File: src/rtl/ex_alu_rs_pkg.sv
// Shared machine types for the ALU reservation station: operand words, register
// tags, instruction encodings and the stored station entry.
package ex_alu_rs_pkg;

  typedef logic [31:0] word_t;
  typedef logic [31:0] addr_t;
  typedef logic [3:0]  regtag_t;
  typedef logic [4:0]  regaddr_t;

  // A tag equal to UNLOCKED means the accompanying data word is valid.
  localparam regtag_t UNLOCKED = 4'd0;

  typedef enum logic [3:0] {
    OP_ADD = 4'd0,
    OP_SUB = 4'd1,
    OP_AND = 4'd2,
    OP_OR  = 4'd3,
    OP_XOR = 4'd4,
    OP_SLL = 4'd5,
    OP_SRL = 4'd6,
    OP_SLT = 4'd7,
    OP_JMP = 4'd8
  } sinst_t;

  typedef struct packed {
    sinst_t   op;
    addr_t    pc;
    regaddr_t target;
    regtag_t  tagx;
    regtag_t  tagy;
    word_t    datax;
    word_t    datay;
  } rs_entry_t;

  // Capture a broadcast result into any operand still waiting on that tag.
  function automatic rs_entry_t rs_wake(rs_entry_t e, logic cv, regtag_t ct, word_t cd);
    rs_entry_t r;
    r = e;
    if (cv && (ct != UNLOCKED)) begin
      if (e.tagx == ct) begin
        r.tagx  = UNLOCKED;
        r.datax = cd;
      end
      if (e.tagy == ct) begin
        r.tagy  = UNLOCKED;
        r.datay = cd;
      end
    end
    return r;
  endfunction

endpackage

File: src/rtl/ex_alu_rs_pick.sv
// Oldest-ready selector: the lowest-numbered ready slot wins, since slot 0 holds
// the oldest entry.
module ex_alu_rs_pick #(
  parameter  int DEPTH = 4,
  localparam int IW    = $clog2(DEPTH)
) (
  input  logic [DEPTH-1:0] ready_i,
  output logic [DEPTH-1:0] grant_o,
  output logic [IW-1:0]    idx_o
);

  always_comb begin
    grant_o = '0;
    idx_o   = '0;
    // Scan downward so the last hit, the oldest, is the one that sticks.
    for (int i = DEPTH - 1; i >= 0; i--) begin
      if (ready_i[i]) begin
        grant_o    = '0;
        grant_o[i] = 1'b1;
        idx_o      = IW'(i);
      end
    end
  end

endmodule

File: src/rtl/ex_alu_rs.sv
// In-order-by-age reservation station feeding ex_alu: dispatch, CDB wakeup,
// oldest-ready issue into a registered issue slot, flush on jump redirect.
module ex_alu_rs
  import ex_alu_rs_pkg::*;
#(
  parameter  int DEPTH = 4,
  localparam int CW    = $clog2(DEPTH + 1),
  localparam int IW    = $clog2(DEPTH)
) (
  input  logic          clk,
  input  logic          rst,
  input  logic          disp_valid_in,
  output logic          disp_ready_out,
  input  sinst_t        disp_op_in,
  input  addr_t         disp_pc_in,
  input  regaddr_t      disp_target_in,
  input  regtag_t       disp_tagx_in,
  input  regtag_t       disp_tagy_in,
  input  word_t         disp_datax_in,
  input  word_t         disp_datay_in,
  input  logic          cdb_valid_in,
  input  regtag_t       cdb_tag_in,
  input  word_t         cdb_data_in,
  input  logic          flush_in,
  output logic          issue_valid_out,
  output sinst_t        issue_op_out,
  output addr_t         issue_pc_out,
  output word_t         issue_datax_out,
  output word_t         issue_datay_out,
  output regaddr_t      issue_target_out,
  input  logic          issue_ready_in,
  output logic [CW-1:0] count_out
);

  rs_entry_t       ent_q [DEPTH];
  rs_entry_t       ent_d [DEPTH];
  rs_entry_t       issue_q, issue_d;
  logic            issue_valid_q, issue_valid_d;
  logic [CW-1:0]   cnt_q, cnt_d;

  logic [DEPTH-1:0] ready_vec;
  logic [DEPTH-1:0] pick_grant;
  logic [IW-1:0]    pick_idx;
  logic             pick_any;
  logic             issue_free, take, bypass, disp_fire, disp_store;
  logic [CW-1:0]    fill_idx;
  rs_entry_t        disp_raw, disp_e;

  genvar gi;
  generate
    for (gi = 0; gi < DEPTH; gi++) begin : g_ready
      assign ready_vec[gi] = (CW'(gi) < cnt_q) && (ent_q[gi].tagx == UNLOCKED)
                             && (ent_q[gi].tagy == UNLOCKED);
    end
  endgenerate

  ex_alu_rs_pick #(.DEPTH(DEPTH)) u_pick (
    .ready_i (ready_vec),
    .grant_o (pick_grant),
    .idx_o   (pick_idx)
  );

  assign pick_any       = |pick_grant;
  assign issue_free     = !issue_valid_q || issue_ready_in;
  assign disp_ready_out = (cnt_q < CW'(DEPTH)) && !flush_in;
  assign disp_fire      = disp_valid_in && disp_ready_out;
  assign take           = issue_free && pick_any;
  // A dispatch that arrives fully ready skips the queue when nothing older is waiting.
  assign bypass         = issue_free && !pick_any && disp_fire
                          && (disp_tagx_in == UNLOCKED) && (disp_tagy_in == UNLOCKED);
  assign disp_store     = disp_fire && !bypass;
  assign fill_idx       = cnt_q - CW'(take);

  assign disp_raw = '{op: disp_op_in, pc: disp_pc_in, target: disp_target_in,
                      tagx: disp_tagx_in, tagy: disp_tagy_in,
                      datax: disp_datax_in, datay: disp_datay_in};
  assign disp_e   = rs_wake(disp_raw, cdb_valid_in, cdb_tag_in, cdb_data_in);

  generate
    for (gi = 0; gi < DEPTH; gi++) begin : g_slot
      rs_entry_t src;
      if (gi < DEPTH - 1) begin : g_mid
        logic shift_w;
        assign shift_w = |pick_grant[gi:0];
        assign src     = (take && shift_w) ? ent_q[gi+1] : ent_q[gi];
      end else begin : g_last
        assign src = ent_q[gi];
      end
      assign ent_d[gi] = (disp_store && (fill_idx == CW'(gi))) ? disp_e
                         : rs_wake(src, cdb_valid_in, cdb_tag_in, cdb_data_in);
    end
  endgenerate

  always_comb begin
    issue_d       = issue_q;
    issue_valid_d = issue_valid_q;
    if (issue_free) begin
      issue_valid_d = take || bypass;
      if (take) begin
        issue_d = ent_q[pick_idx];
      end else if (bypass) begin
        issue_d = disp_e;
      end
    end
    cnt_d = cnt_q - CW'(take) + CW'(disp_store);
  end

  always_ff @(posedge clk) begin
    if (rst) begin
      cnt_q         <= '0;
      issue_valid_q <= 1'b0;
      issue_q       <= '0;
    end else if (flush_in) begin
      cnt_q         <= '0;
      issue_valid_q <= 1'b0;
    end else begin
      cnt_q         <= cnt_d;
      issue_valid_q <= issue_valid_d;
      issue_q       <= issue_d;
    end
  end

  // Slot contents beyond cnt_q are don't-care, so the storage needs no reset.
  always_ff @(posedge clk) begin
    ent_q <= ent_d;
  end

  assign issue_valid_out  = issue_valid_q;
  assign issue_op_out     = issue_q.op;
  assign issue_pc_out     = issue_q.pc;
  assign issue_datax_out  = issue_q.datax;
  assign issue_datay_out  = issue_q.datay;
  assign issue_target_out = issue_q.target;
  assign count_out        = cnt_q;

endmodule

File: config.mk
export PLATFORM = ihp-sg13g2
export DESIGN_NAME = ex_alu_rs
export DESIGN_NICKNAME = d
export VERILOG_FILES = /design/src/rtl/ex_alu_rs_pkg.sv /design/src/rtl/ex_alu_rs_pick.sv /design/src/rtl/ex_alu_rs.sv
export SDC_FILE = /design/constraint.sdc
export NUM_CORES = 2
export LEC_CHECK = 0
export CELL_PAD_IN_SITES_DETAIL_PLACEMENT = 0
export CELL_PAD_IN_SITES_GLOBAL_PLACEMENT = 1
export CORE_MARGIN = 22
export CORE_UTILIZATION = 56
export CTS_CLUSTER_DIAMETER = 120
export DETAILED_ROUTE_END_ITERATION = 16
export DONT_BUFFER_PORTS = 1
export HOLD_SLACK_MARGIN = 0.06
export PLACE_DENSITY_LB_ADDON = 0.08
export REMOVE_ABC_BUFFERS = 1
export SLEW_MARGIN = 20
export SYNTH_ARGS = -nofsm -noshare
export SYNTH_HDL_FRONTEND = slang
export SYNTH_SLANG_ARGS = --single-unit
File: constraint.sdc
create_clock -name clk -period 2.9 [get_ports clk]
set_input_delay 0.435 -clock clk [delete_from_list [all_inputs] [get_ports clk]]
set_output_delay 0.435 -clock clk [all_outputs]
set_load 0.02 [all_outputs]
File: ihp-sg13g2_excerpts/config.mk
# Some lines of ihp-sg13g2/config.mk
# A value set with ?= is a default, which the design's own settings replace.
export DONT_USE_CELLS += \
sg13g2_lgcp_1 \
sg13g2_sighold \
sg13g2_slgcp_1 \
sg13g2_dfrbp_2
export IO_PLACER_V ?= Metal2
export IO_PLACER_H ?= Metal3
export CORE_MARGIN ?= 17.5
export PLACE_DENSITY ?= 0.65
export MIN_ROUTING_LAYER    ?= Metal2
export MAX_ROUTING_LAYER    ?= Metal5
File: ihp-sg13g2_excerpts/tech.lef
# Some lines of ihp-sg13g2/lef/sg13g2_tech.lef
LAYER Metal1
  TYPE ROUTING ;
  DIRECTION HORIZONTAL ;
  PITCH 0.42 ;
  WIDTH 0.16 ;
END Metal1
LAYER Metal2
  TYPE ROUTING ;
  DIRECTION VERTICAL ;
  PITCH 0.48 ;
  WIDTH 0.20 ;
END Metal2
LAYER Metal3
  TYPE ROUTING ;
  DIRECTION HORIZONTAL ;
  PITCH 0.42 ;
  WIDTH 0.20 ;
END Metal3
LAYER Metal4
  TYPE ROUTING ;
  DIRECTION VERTICAL ;
  PITCH 0.48 ;
  WIDTH 0.20 ;
END Metal4
LAYER Metal5
  TYPE ROUTING ;
  DIRECTION HORIZONTAL ;
  PITCH 0.42 ;
  WIDTH 0.20 ;
END Metal5
# Some lines of ihp-sg13g2/lef/sg13g2_stdcell.lef
SITE CoreSite
  CLASS CORE ;
  SIZE 0.48 BY 3.78 ;
END CoreSite
File: ihp-sg13g2_excerpts/setRC.tcl
# Some lines of ihp-sg13g2/setRC.tcl
# kohm/um and pF/um, for estimates until the routed wires are extracted.
set_layer_rc -layer Metal2 -resistance 2.53519E-03 -capacitance 1.69121E-04
set_layer_rc -layer Metal3 -resistance 1.54329E-03 -capacitance 1.82832E-04
set_layer_rc -layer Metal4 -resistance 6.31424E-04 -capacitance 1.66454E-04
set_layer_rc -layer Metal5 -resistance 6.84051E-04 -capacitance 8.57431E-05
set_wire_rc -signal -resistance 2.07259E-03 -capacitance 1.73072E-04
set_wire_rc -clock -resistance 2.48603E-03 -capacitance 1.44812E-04
File: ihp-sg13g2_excerpts/cells.lib
/* Excerpt of the cell library that the flow read, with its values unchanged. Cells: for some kinds
   of gate, the type with the most total area after synthesis. It also covers part of the worst
   setup path after synthesis. Delay tables are given for some arcs of that path. Of an arc's
   conditions, only those that set its delay on the path are kept. Other cells, attributes and
   tables are omitted. */
/* ihp-sg13g2/lib/sg13g2_stdcell_typ_1p20V_25C.lib */
library (sg13g2_stdcell_typ_1p20V_25C) {
  delay_model : table_lookup;
  capacitive_load_unit (1,pf);
  leakage_power_unit : "1pW";
  time_unit : "1ns";
  voltage_unit : "1V";
  nom_temperature : 25;
  nom_voltage : 1.2;
  operating_conditions (sg13g2_stdcell_typ_1p20V_25C) {
    process : 1;
    temperature : 25;
    voltage : 1.2;
  }
  lu_table_template (TIMING_DELAY_7x7ds1) {
    variable_1 : input_net_transition;
    variable_2 : total_output_net_capacitance;
  }
  cell (sg13g2_buf_4) {
    area : 14.5152;
    pin (X) {
      direction : "output";
      function : "A";
      max_capacitance : 1.2;
      timing () {
        related_pin : "A";
        timing_sense : positive_unate;
        timing_type : combinational;
        cell_fall (TIMING_DELAY_7x7ds1) {
          index_1 ("0.0186, 0.0966, 0.174, 0.3294, 0.6408, 1.263, 2.5074");
          index_2 ("0.001, 0.0936, 0.156, 0.2592, 0.432, 0.72, 1.2");
          values ( \
            "0.0624446, 0.126646, 0.162059, 0.219971, 0.3164, 0.47678, 0.744084", \
            "0.0998451, 0.165055, 0.200625, 0.258456, 0.354944, 0.515315, 0.782426", \
            "0.124525, 0.191821, 0.227359, 0.285247, 0.381483, 0.541902, 0.809068", \
            "0.159644, 0.231784, 0.267445, 0.325087, 0.421314, 0.581694, 0.848629", \
            "0.206049, 0.287523, 0.324136, 0.381138, 0.476863, 0.636349, 0.903047", \
            "0.260422, 0.356317, 0.393672, 0.451581, 0.546171, 0.704788, 0.970741", \
            "0.316414, 0.433542, 0.476436, 0.536923, 0.632485, 0.792146, 1.05667" \
          );
        }
      }
    }
    pin (A) {
      direction : "input";
      capacitance : 0.00370215;
    }
  }
  cell (sg13g2_dfrbpq_1) {
    area : 48.9888;
    cell_leakage_power : 510.516;
    pin (Q) {
      direction : "output";
      function : "IQ";
      max_capacitance : 0.3;
    }
    pin (CLK) {
      direction : "input";
      capacitance : 0.00276968;
    }
    pin (D) {
      direction : "input";
      capacitance : 0.00141962;
    }
    pin (RESET_B) {
      direction : "input";
      capacitance : 0.00508666;
    }
    ff (IQ,IQN) {
      clear : "RESET_B'";
      clocked_on : "CLK";
      next_state : "D";
    }
  }
  cell (sg13g2_mux2_1) {
    area : 18.144;
    cell_leakage_power : 246.339;
    pin (X) {
      direction : "output";
      function : "(!S*A0)+(S*A1)";
      max_capacitance : 0.3;
      timing () {
        related_pin : "S";
        timing_sense : negative_unate;
        timing_type : combinational;
        when : "(A0 * !A1)";
        cell_rise (TIMING_DELAY_7x7ds1) {
          index_1 ("0.0186, 0.0966, 0.174, 0.3294, 0.6408, 1.263, 2.5074");
          index_2 ("0.001, 0.0234, 0.039, 0.0648, 0.108, 0.18, 0.3");
          values ( \
            "0.115562, 0.184804, 0.228487, 0.300162, 0.420002, 0.619189, 0.950864", \
            "0.148863, 0.218209, 0.261906, 0.333675, 0.453421, 0.652689, 0.984593", \
            "0.169573, 0.238893, 0.282511, 0.354227, 0.473924, 0.673092, 1.00505", \
            "0.198968, 0.268352, 0.312032, 0.383808, 0.503451, 0.702602, 1.03451", \
            "0.239616, 0.309238, 0.352924, 0.424786, 0.544443, 0.743686, 1.07545", \
            "0.291374, 0.361519, 0.405289, 0.477068, 0.596893, 0.796155, 1.12786", \
            "0.354329, 0.426147, 0.46997, 0.541779, 0.661602, 0.861093, 1.19323" \
          );
        }
      }
    }
    pin (A0) {
      direction : "input";
      capacitance : 0.00278055;
    }
    pin (A1) {
      direction : "input";
      capacitance : 0.00288461;
    }
    pin (S) {
      direction : "input";
      capacitance : 0.00505031;
    }
  }
  cell (sg13g2_nand2b_1) {
    area : 9.072;
    pin (Y) {
      direction : "output";
      function : "!(!A_N*B)";
      max_capacitance : 0.3;
      timing () {
        related_pin : "A_N";
        timing_sense : positive_unate;
        timing_type : combinational;
        cell_rise (TIMING_DELAY_7x7ds1) {
          index_1 ("0.0186, 0.0966, 0.174, 0.3294, 0.6408, 1.263, 2.5074");
          index_2 ("0.001, 0.0234, 0.039, 0.0648, 0.108, 0.18, 0.3");
          values ( \
            "0.0520899, 0.117563, 0.161084, 0.23316, 0.35317, 0.5536, 0.887144", \
            "0.0854411, 0.151485, 0.195193, 0.267197, 0.387421, 0.587662, 0.921631", \
            "0.106475, 0.173123, 0.216762, 0.288729, 0.409, 0.609352, 0.943071", \
            "0.136113, 0.205001, 0.248552, 0.320037, 0.440378, 0.640785, 0.97438", \
            "0.176159, 0.251246, 0.294552, 0.365985, 0.48575, 0.68581, 1.01954", \
            "0.230913, 0.318409, 0.361631, 0.432675, 0.552261, 0.75204, 1.08467", \
            "0.301708, 0.409804, 0.456663, 0.529058, 0.649462, 0.848381, 1.18183" \
          );
        }
      }
    }
    pin (A_N) {
      direction : "input";
      capacitance : 0.00224218;
    }
    pin (B) {
      direction : "input";
      capacitance : 0.00302537;
    }
  }
  cell (sg13g2_o21ai_1) {
    area : 9.072;
    cell_leakage_power : 126.64;
    pin (Y) {
      direction : "output";
      function : "!((A1+A2)*B1)";
      max_capacitance : 0.3;
    }
    pin (A1) {
      direction : "input";
      capacitance : 0.00337155;
    }
    pin (A2) {
      direction : "input";
      capacitance : 0.0033406;
    }
    pin (B1) {
      direction : "input";
      capacitance : 0.00320963;
    }
  }
}
# Word level (Yosys, flattened, before mapping)
# Index checks and enable logic that the tools add are counted.
# Widths: inputs -> output; s select.
dict set report word_totals {
  output_inout_bits 110
  inputBits 155
  elab_cells 159
  regBits 561
}
dict set report classes {
  n_mux 45
  bitwise_logic 2
  n_lt_le_gt_ge 6
  eq_ne 13
  add_sub_neg 2
  n_reduce_logical 56
}
# operator count
set ops {}
lappend ops {{$mux 113} 10}
lappend ops {{$mux 72} 6}
lappend ops {{$mux 32} 10}
lappend ops {{$bmux 113 s2} 1}
lappend ops {{$mux 4} 14}
lappend ops {{$eq 4x4->1} 10}
lappend ops {{$logic_not 4->1} 10}
lappend ops {{$logic_and 1x1->1} 24}
lappend ops {{$reduce_bool 2->1} 7}
lappend ops {{$mux 2} 4}
lappend ops {{$eq 3x2->1 const B} 2}
lappend ops {{$lt 1x3->1 const A} 2}
lappend ops {{$lt 2x3->1 const A} 2}
lappend ops {{$logic_not 1->1} 4}
lappend ops {{$reduce_and 2->1} 2}
lappend ops {{$reduce_bool 4->1} 1}
lappend ops {{$reduce_or 2->1} 2}
lappend ops {{$reduce_or 4->1} 1}
lappend ops {{$add 3x1->3} 1}
lappend ops {{$eq 3x1->1 const B} 1}
lappend ops {{$ge 3x3->1 const B} 1}
lappend ops {{$logic_not 3->1} 1}
lappend ops {{$lt 3x3->1 const B} 1}
lappend ops {{$not 2->3} 1}
lappend ops {{other kinds (5)} 6}

# Longest topological paths before layout
dict set report logic_depth {
  word_depth 18
  ltp_mapped 16
  ltp_nobuf 8
}

# Cells and area by module
# Synthesis repeated with hierarchy kept, for this count alone.
dict set report hier_totals {
  hier_cells 3815
  area_unflattened_um2 68549.5
}
# mod instances area_each_um2 cells_each seq_area_each_um2
set by_module_without_submodules {}
lappend by_module_without_submodules {ex_alu_rs 1 68453.3 3805 27482.7}
lappend by_module_without_submodules {ex_alu_rs_pick 1 96.2 10 0.0}

# Least setup slack after synthesis
# No wires, ideal clock.
dict set report synth_path {
  path_type {input to register}
  from {input issue_ready_in}
  to {register ent_q[268] in the netlist's numbering}
  arrival_time_ns 1.895
  slack_ns 0.867
  n_path_buf 6
  cell_stages 14
  setup_time_ns 0.138
  t_required_ns 2.762
  path_cell_list {nand2b_1 buf_1 nand4_1 buf_4 nand2_2 buf_8 mux2_2 mux2_1 nand4_1 buf_4 and3_2 buf_8 buf_8 a221oi_1}
}
dict set report synth_via {
  elab_chain_len 9
  elab_cells_between_ends 17
  cone_classes {add/sub: 1; eq/ne: 2; mux: 4; reduce/logical: 10}
}
# element line
set synth_lines {}
lappend synth_lines {{start, declared} ex_alu_rs.sv:31} ;# input logic issue_ready_in,
lappend synth_lines {{$logic_or 1x1->1 (*)} ex_alu_rs.sv:64} ;# assign issue_free = !issue_valid_q || issue_ready_in;
lappend synth_lines {{parallel branches: the longest is 7 deep, another holds $sub 3x1->3} -}
lappend synth_lines {{$mux 113 (*)} ex_alu_rs.sv:89} ;# assign ent_d[gi] = (disp_store && (fill_idx == CW'(gi))) ? disp_e
lappend synth_lines {{end signal, assigned} ex_alu_rs.sv:125} ;# ent_q <= ent_d;
lappend synth_lines {{end, declared} ex_alu_rs.sv:35} ;# rs_entry_t ent_q [DEPTH];
# Mark *: on every way between the ends. The select of a mux whose other input is x is not followed.
# A chain may end at the register's enable or synchronous reset.

# Worst setup path after layout
dict set report layout_path {
  from {register cnt_q[0] (netlist: count_out[0])}
  to {register ent_q[341] in the netlist's numbering}
}
dict set report layout_via {
  elab_chain_len 17
  elab_cells_between_ends 37
  cone_classes {add/sub: 1; order compare: 5; eq/ne: 1; mux: 8; reduce/logical: 22}
}
# element line
set layout_lines {}
lappend layout_lines {{start, declared} ex_alu_rs.sv:39} ;# logic [CW-1:0] cnt_q, cnt_d;
lappend layout_lines {{start signal, assigned} ex_alu_rs.sv:117} ;# cnt_q <= cnt_d;
lappend layout_lines {{parallel branches: the longest is 16 deep, another holds $lt 2x3->1} -}
lappend layout_lines {{$mux 113 (*)} ex_alu_rs.sv:89}
# Marked as above.

# Use of the excerpt's cells after synthesis
# lib_cell count area_um2
set synth_cells_by_type {}
lappend synth_cells_by_type {dfrbpq_1 561 27482.7}
lappend synth_cells_by_type {mux2_1 496 8999.4}
lappend synth_cells_by_type {o21ai_1 269 2440.4}
lappend synth_cells_by_type {buf_4 89 1291.9}
lappend synth_cells_by_type {nand2b_1 23 208.7}
lappend synth_cells_by_type {{other types (33)} 2009 21192.9}
lappend synth_cells_by_type {total 3447 61615.9}

# Slew, load and delay along the worst setup path after synthesis
# No wires, ideal clock.
dict set report synth_path_start {
  path_type {input to register}
  port_arrival_ns 0.4350
}
# lib_cell pins edge_in_out input_slew_ns fanout load_pF arc_delay_ns out_arrival_ns
set synth_arcs {}
lappend synth_arcs {nand2b_1 {A_N to Y} {rise to rise} 0.0000 1 0.0023 0.0479 0.4829}
lappend synth_arcs {buf_1 {A to X} {rise to rise} 0.0375 7 0.0192 0.1110 0.5940}
lappend synth_arcs {nand4_1 {D to Y} {rise to fall} 0.0870 1 0.0036 0.1262 0.7201}
lappend synth_arcs {buf_4 {A to X} {fall to fall} 0.0938 10 0.0311 0.1197 0.8398}
lappend synth_arcs {nand2_2 {B to Y} {fall to rise} 0.0403 1 0.0087 0.0433 0.8831}
lappend synth_arcs {buf_8 {A to X} {rise to rise} 0.0350 8 0.0388 0.0786 0.9617}
lappend synth_arcs {mux2_2 {S to X} {rise to fall} 0.0333 2 0.0079 0.1781 1.1398}
lappend synth_arcs {mux2_1 {S to X} {fall to rise} 0.0444 1 0.0031 0.1331 1.2729}
lappend synth_arcs {nand4_1 {D to Y} {rise to fall} 0.0335 1 0.0036 0.1082 1.3811}
lappend synth_arcs {buf_4 {A to X} {fall to fall} 0.0832 10 0.0431 0.1230 1.5041}
lappend synth_arcs {and3_2 {C to X} {fall to fall} 0.0486 1 0.0084 0.1086 1.6127}
lappend synth_arcs {buf_8 {A to X} {fall to fall} 0.0310 5 0.0312 0.0796 1.6923}
lappend synth_arcs {buf_8 {A to X} {fall to fall} 0.0276 10 0.0295 0.0774 1.7696}
lappend synth_arcs {a221oi_1 {A2 to Y} {fall to rise} 0.0269 1 0.0014 0.1255 1.8951}
dict set report synth_capture {
  arrival_time_ns 1.8951
  t_required_ns 2.7617
  slack_ns 0.8665
}

==> metrics.txt <==
# TYPE chip_impl_metric gauge
chip_impl_metric{name="syn2layout_area_growth",unit="%"} 12.13
chip_impl_metric{name="final_layout_size_suffix_gt1_share",unit="%"} 4.853
chip_impl_metric{name="clk_path_buf_depth",unit=""} 3
chip_impl_info{name="timing.critical_path.to_type",value="flop"} 1
chip_impl_info{name="synth_top_cell_by_area",value="sg13g2_dfrbpq_1"} 1
chip_impl_metric{name="fmax",unit="MHz"} 373.4
chip_impl_metric{name="postSynthCellCount",unit=""} 3447
chip_impl_metric{name="netlist.area_leader.share",unit="%"} 44.60
chip_impl_metric{name="timing.final.setup_violations",unit=""} 0
chip_impl_metric{name="drt_wl_total",unit="um"} 150600
chip_impl_metric{name="timing.final.crit_period",unit="ns"} 2.678
chip_impl_info{name="netlist_top_cells_count",value="sg13g2_dfrbpq_1 (561), sg13g2_mux2_1 (496), sg13g2_nand2_1 (270), sg13g2_o21ai_1 (269), sg13g2_buf_1 (249)"} 1
chip_impl_metric{name="post_route_total_power",unit="mW"} 25.28
chip_impl_metric{name="synthesis.area_per_instance",unit="um^2"} 17.88
chip_impl_metric{name="ant_nets",unit=""} 0
chip_impl_metric{name="leakagePower",unit="nW"} 2923
chip_impl_metric{name="core_area",unit="mm^2"} 0.1089
chip_impl_metric{name="clock_skew",unit="ns"} 0.01262
chip_impl_metric{name="power_density",unit="mW/mm^2"} 366.0
chip_impl_metric{name="place.detailed.instances",unit=""} 3979
chip_impl_metric{name="fin_crit_sh",unit="%"} 92.35
chip_impl_metric{name="dieArea",unit="mm^2"} 0.1412
chip_impl_info{name="tritoncts_clock_tree",value="done"} 1
chip_impl_metric{name="final_nets",unit=""} 4226
chip_impl_metric{name="portBuffers",unit=""} 0
chip_impl_info{name="rsz0062_at_grt",value="false"} 1
chip_impl_metric{name="critPathMaxFanout",unit=""} 8
chip_impl_metric{name="number_of_max_fanout_violations_in_the_final_report",unit=""} 1
chip_impl_metric{name="drt-vias-per-instance",unit=""} 6.735
chip_impl_metric{name="cts-resized-gates",unit=""} 0
chip_impl_metric{name="dieWidth",unit="um"} 375.7
chip_impl_metric{name="worst_setup_hold_path_clk_slew",unit="ns"} 0.02
chip_impl_metric{name="timing.critical_path.required",unit="ns"} 3.10
chip_impl_metric{name="detail_route.drc_violations",unit=""} 0
chip_impl_metric{name="numCtsBuffers",unit=""} 88
chip_impl_metric{name="via_count_of_the_first_global_routing_pass",unit=""} 27480
chip_impl_metric{name="initial_core_utilization",unit="%"} 56.57
chip_impl_metric{name="vias",unit=""} 27480
chip_impl_metric{name="clock_latency",unit="ns"} 0.34
chip_impl_metric{name="synth.yosys.warnings",unit=""} 1
chip_impl_metric{name="drt_iter0_drc",unit=""} 1745
chip_impl_metric{name="global_route.usage.metal4",unit="%"} 0.4825
chip_impl_metric{name="grt.metal3_usage",unit="%"} 22.02
chip_impl_info{name="hold_path.class",value="primary input to flop"} 1
chip_impl_metric{name="drt_pre_antenna_iters",unit=""} 5
chip_impl_metric{name="grt_start_max_net_pins",unit=""} 108
chip_impl_info{name="setup.worst_path.class",value="flop to flop"} 1
chip_impl_metric{name="ios",unit=""} 265
chip_impl_metric{name="floorplan.die.height",unit="um"} 375.7
chip_impl_info{name="worstSetupStartpointType",value="flop"} 1
chip_impl_metric{name="routed_wire_length_per_instance",unit="um"} 36.92
chip_impl_info{name="ys_top_cells_by_area",value="sg13g2_dfrbpq_1 (45%), sg13g2_mux2_1 (15%), sg13g2_mux4_1 (6.5%), sg13g2_o21ai_1 (4.0%), sg13g2_a221oi_1 (3.9%)"} 1
chip_impl_metric{name="gr-usage-metal2",unit="%"} 32.79
chip_impl_metric{name="ys_ff_latch",unit=""} 561
chip_impl_metric{name="synth.lib_cells_used.distinct",unit=""} 38
chip_impl_info{name="violations",value="max-fanout violations"} 1
chip_impl_metric{name="synth_seq_area_share",unit="%"} 44.60
chip_impl_info{name="root_buffer",value="sg13g2_buf_16"} 1
chip_impl_metric{name="timing.slew.headroom",unit="%"} 78.36
chip_impl_metric{name="antenna_found_initial",unit=""} 0
chip_impl_metric{name="finalMaxSlewViolations",unit=""} 0
chip_impl_metric{name="layout.cells.non_filler",unit=""} 4080
chip_impl_metric{name="nWellTaps",unit=""} 0
chip_impl_metric{name="worstPathArrival",unit="ns"} 2.87
chip_impl_metric{name="worst_slew_pin_slew",unit="ns"} 0.5425
chip_impl_metric{name="antenna-diode-count",unit=""} 0
chip_impl_metric{name="grt_util_all_layers",unit="%"} 13.55
chip_impl_metric{name="drv.max_cap_violation_count",unit=""} 0
chip_impl_info{name="outcome",value="complete, but fails checks"} 1
chip_impl_metric{name="power.ir.vdd_worst",unit="mV"} 7.543
chip_impl_metric{name="grt_first_pass_wirelength",unit="um"} 221200
chip_impl_metric{name="post_synth_instance_area",unit="mm^2"} 0.06162
chip_impl_info{name="ys.flop_type",value="sg13g2_dfrbpq_1"} 1
chip_impl_metric{name="globalRoute.totalOverflow",unit=""} 0
chip_impl_info{name="synth.most_common_cell",value="sg13g2_dfrbpq_1"} 1
chip_impl_metric{name="dp_hpwl",unit="um"} 117800
chip_impl_metric{name="placement_rows",unit=""} 87
chip_impl_info{name="grt.busiest_layer",value="Metal2"} 1
chip_impl_metric{name="numClockSinks",unit=""} 561
chip_impl_metric{name="gp_congestion",unit=""} 0.5330
chip_impl_metric{name="report.final.hold_viol_count",unit=""} 0
chip_impl_metric{name="cts_max_level",unit=""} 4
sequential cells by signal, indices dropped and copies added, names as in the netlist:
signal,count
count_out,3
issue_datax_out,32
issue_op_out,4
issue_valid_out,1
issue_target_out,5
issue_pc_out,32
ent_q,452
issue_datay_out,32
repair_timing:
item / in CTS / in global routing
endpoints found under the hold margin: 0 / 0
setup endpoints to repair: 0 / 76
setup buffers: 0 / 2
hold buffers: 0 / 0
kinds of logic after synthesis:
group | share of synthesized area [%]
AND/OR/NAND/NOR | 11.78
AO/OA/AOI/OAI | 12.56
buffers and inverters | 9.229
multiplexers | 21.16
flip-flops | 44.60
XOR/XNOR | 0.6596
other | 0.01178
cell type report:
class | instances | area [um^2]
fillers | 5332 | 39830
multi-input cells | 2222 | 28440
repair buffers | 444 | 3594
clock buffers | 98 | 4445
tie cells | 561 | 4072
clock inverters | 1 | 5.443
flip-flops and latches | 561 | 27480
inverters | 193 | 1051
final timing paths:
check | startpoint | endpoint | slack [ns] | cells past startpoint
setup / recovery | count_out[0]$_SDFF_PP0_ | ent_q[341]$_DFF_P_ | 0.22 | 14
hold / removal | rst | issue_op_out[3]$_SDFFE_PP0P_ | 0.20 | 1
hold reg to reg | ent_q[384]$_DFF_P_ | ent_q[384]$_DFF_P_ | 0.30 | 2
setup reg to reg | count_out[0]$_SDFF_PP0_ | ent_q[341]$_DFF_P_ | 0.22 | 14
placed cells by master, fill, tap and decap left out, types with 2 or more instances in the layout:
cell type and instances:
sg13g2_a21o_1 8, sg13g2_a21oi_1 215, sg13g2_a221oi_1 165, sg13g2_a22oi_1 77
sg13g2_and2_1 63, sg13g2_and3_1 5, sg13g2_and3_2 5, sg13g2_and4_1 5
sg13g2_buf_1 361, sg13g2_buf_16 98, sg13g2_buf_2 54, sg13g2_buf_4 22
sg13g2_buf_8 7, sg13g2_dfrbpq_1 561, sg13g2_inv_1 194, sg13g2_mux2_1 496
sg13g2_mux2_2 2, sg13g2_mux4_1 105, sg13g2_nand2_1 270, sg13g2_nand2b_1 23
sg13g2_nand3_1 44, sg13g2_nand3b_1 38, sg13g2_nand4_1 12, sg13g2_nor2_1 238
sg13g2_nor2b_1 38, sg13g2_nor3_1 31, sg13g2_nor4_1 43, sg13g2_nor4_2 7
sg13g2_o21ai_1 269, sg13g2_or2_1 28, sg13g2_or3_1 2, sg13g2_or4_1 2
sg13g2_tiehi 561, sg13g2_xnor2_1 18, sg13g2_xor2_1 10
routing by layer:
metal	routed length, um	share of wire, %
Metal3	67780	45
Metal5	28	0.019
Metal4	6291	4.2
Metal2	76530	51
worst max-delay path, stage by stage (launching register included):
cell and delay, ns:
sg13g2_dfrbpq_1 0.33, sg13g2_or3_1 0.16, sg13g2_and4_1 0.29, sg13g2_buf_1 0.18, sg13g2_buf_1 0.21, sg13g2_a22oi_1 0.10
sg13g2_a21oi_1 0.10, sg13g2_nand4_1 0.24, sg13g2_buf_1 0.21, sg13g2_buf_4 0.16, sg13g2_buf_4 0.13, sg13g2_buf_1 0.16
sg13g2_nand3_1 0.08, sg13g2_o21ai_1 0.06, sg13g2_a221oi_1 0.12
where the power goes:
group / switching [mW] / total [mW] / internal, mW
Sequential: 1.16 / 14.5 / 13.4
Combinational: 1.45 / 3.35 / 1.90
Clock: 2.49 / 7.39 / 4.90
Total: 5.10 / 25.3 / 20.2
per-stage QoR:
stage / setup TNS [ns] / util [%] / hold WS [ns] / worst slack, ns / instance area (um^2)
finish: 0 / 63.43 / 0.1994 / 0.2218 / 69090
global route: 0 / 63.43 / 0.1347 / 0.09018 / 69090
CTS: 0 / 63.42 / 0.1311 / 0.1094 / 69080
detailed placement: 0 / 59.33 / 0.2938 / 0.1047 / 64630
global placement: 0 / 59.33 / 0.2903 / 0.2123 / 64630
floorplan: -967.24 / - / 0.2773 / -3.134 / 61050
Power figures use the tool's default switching activity.
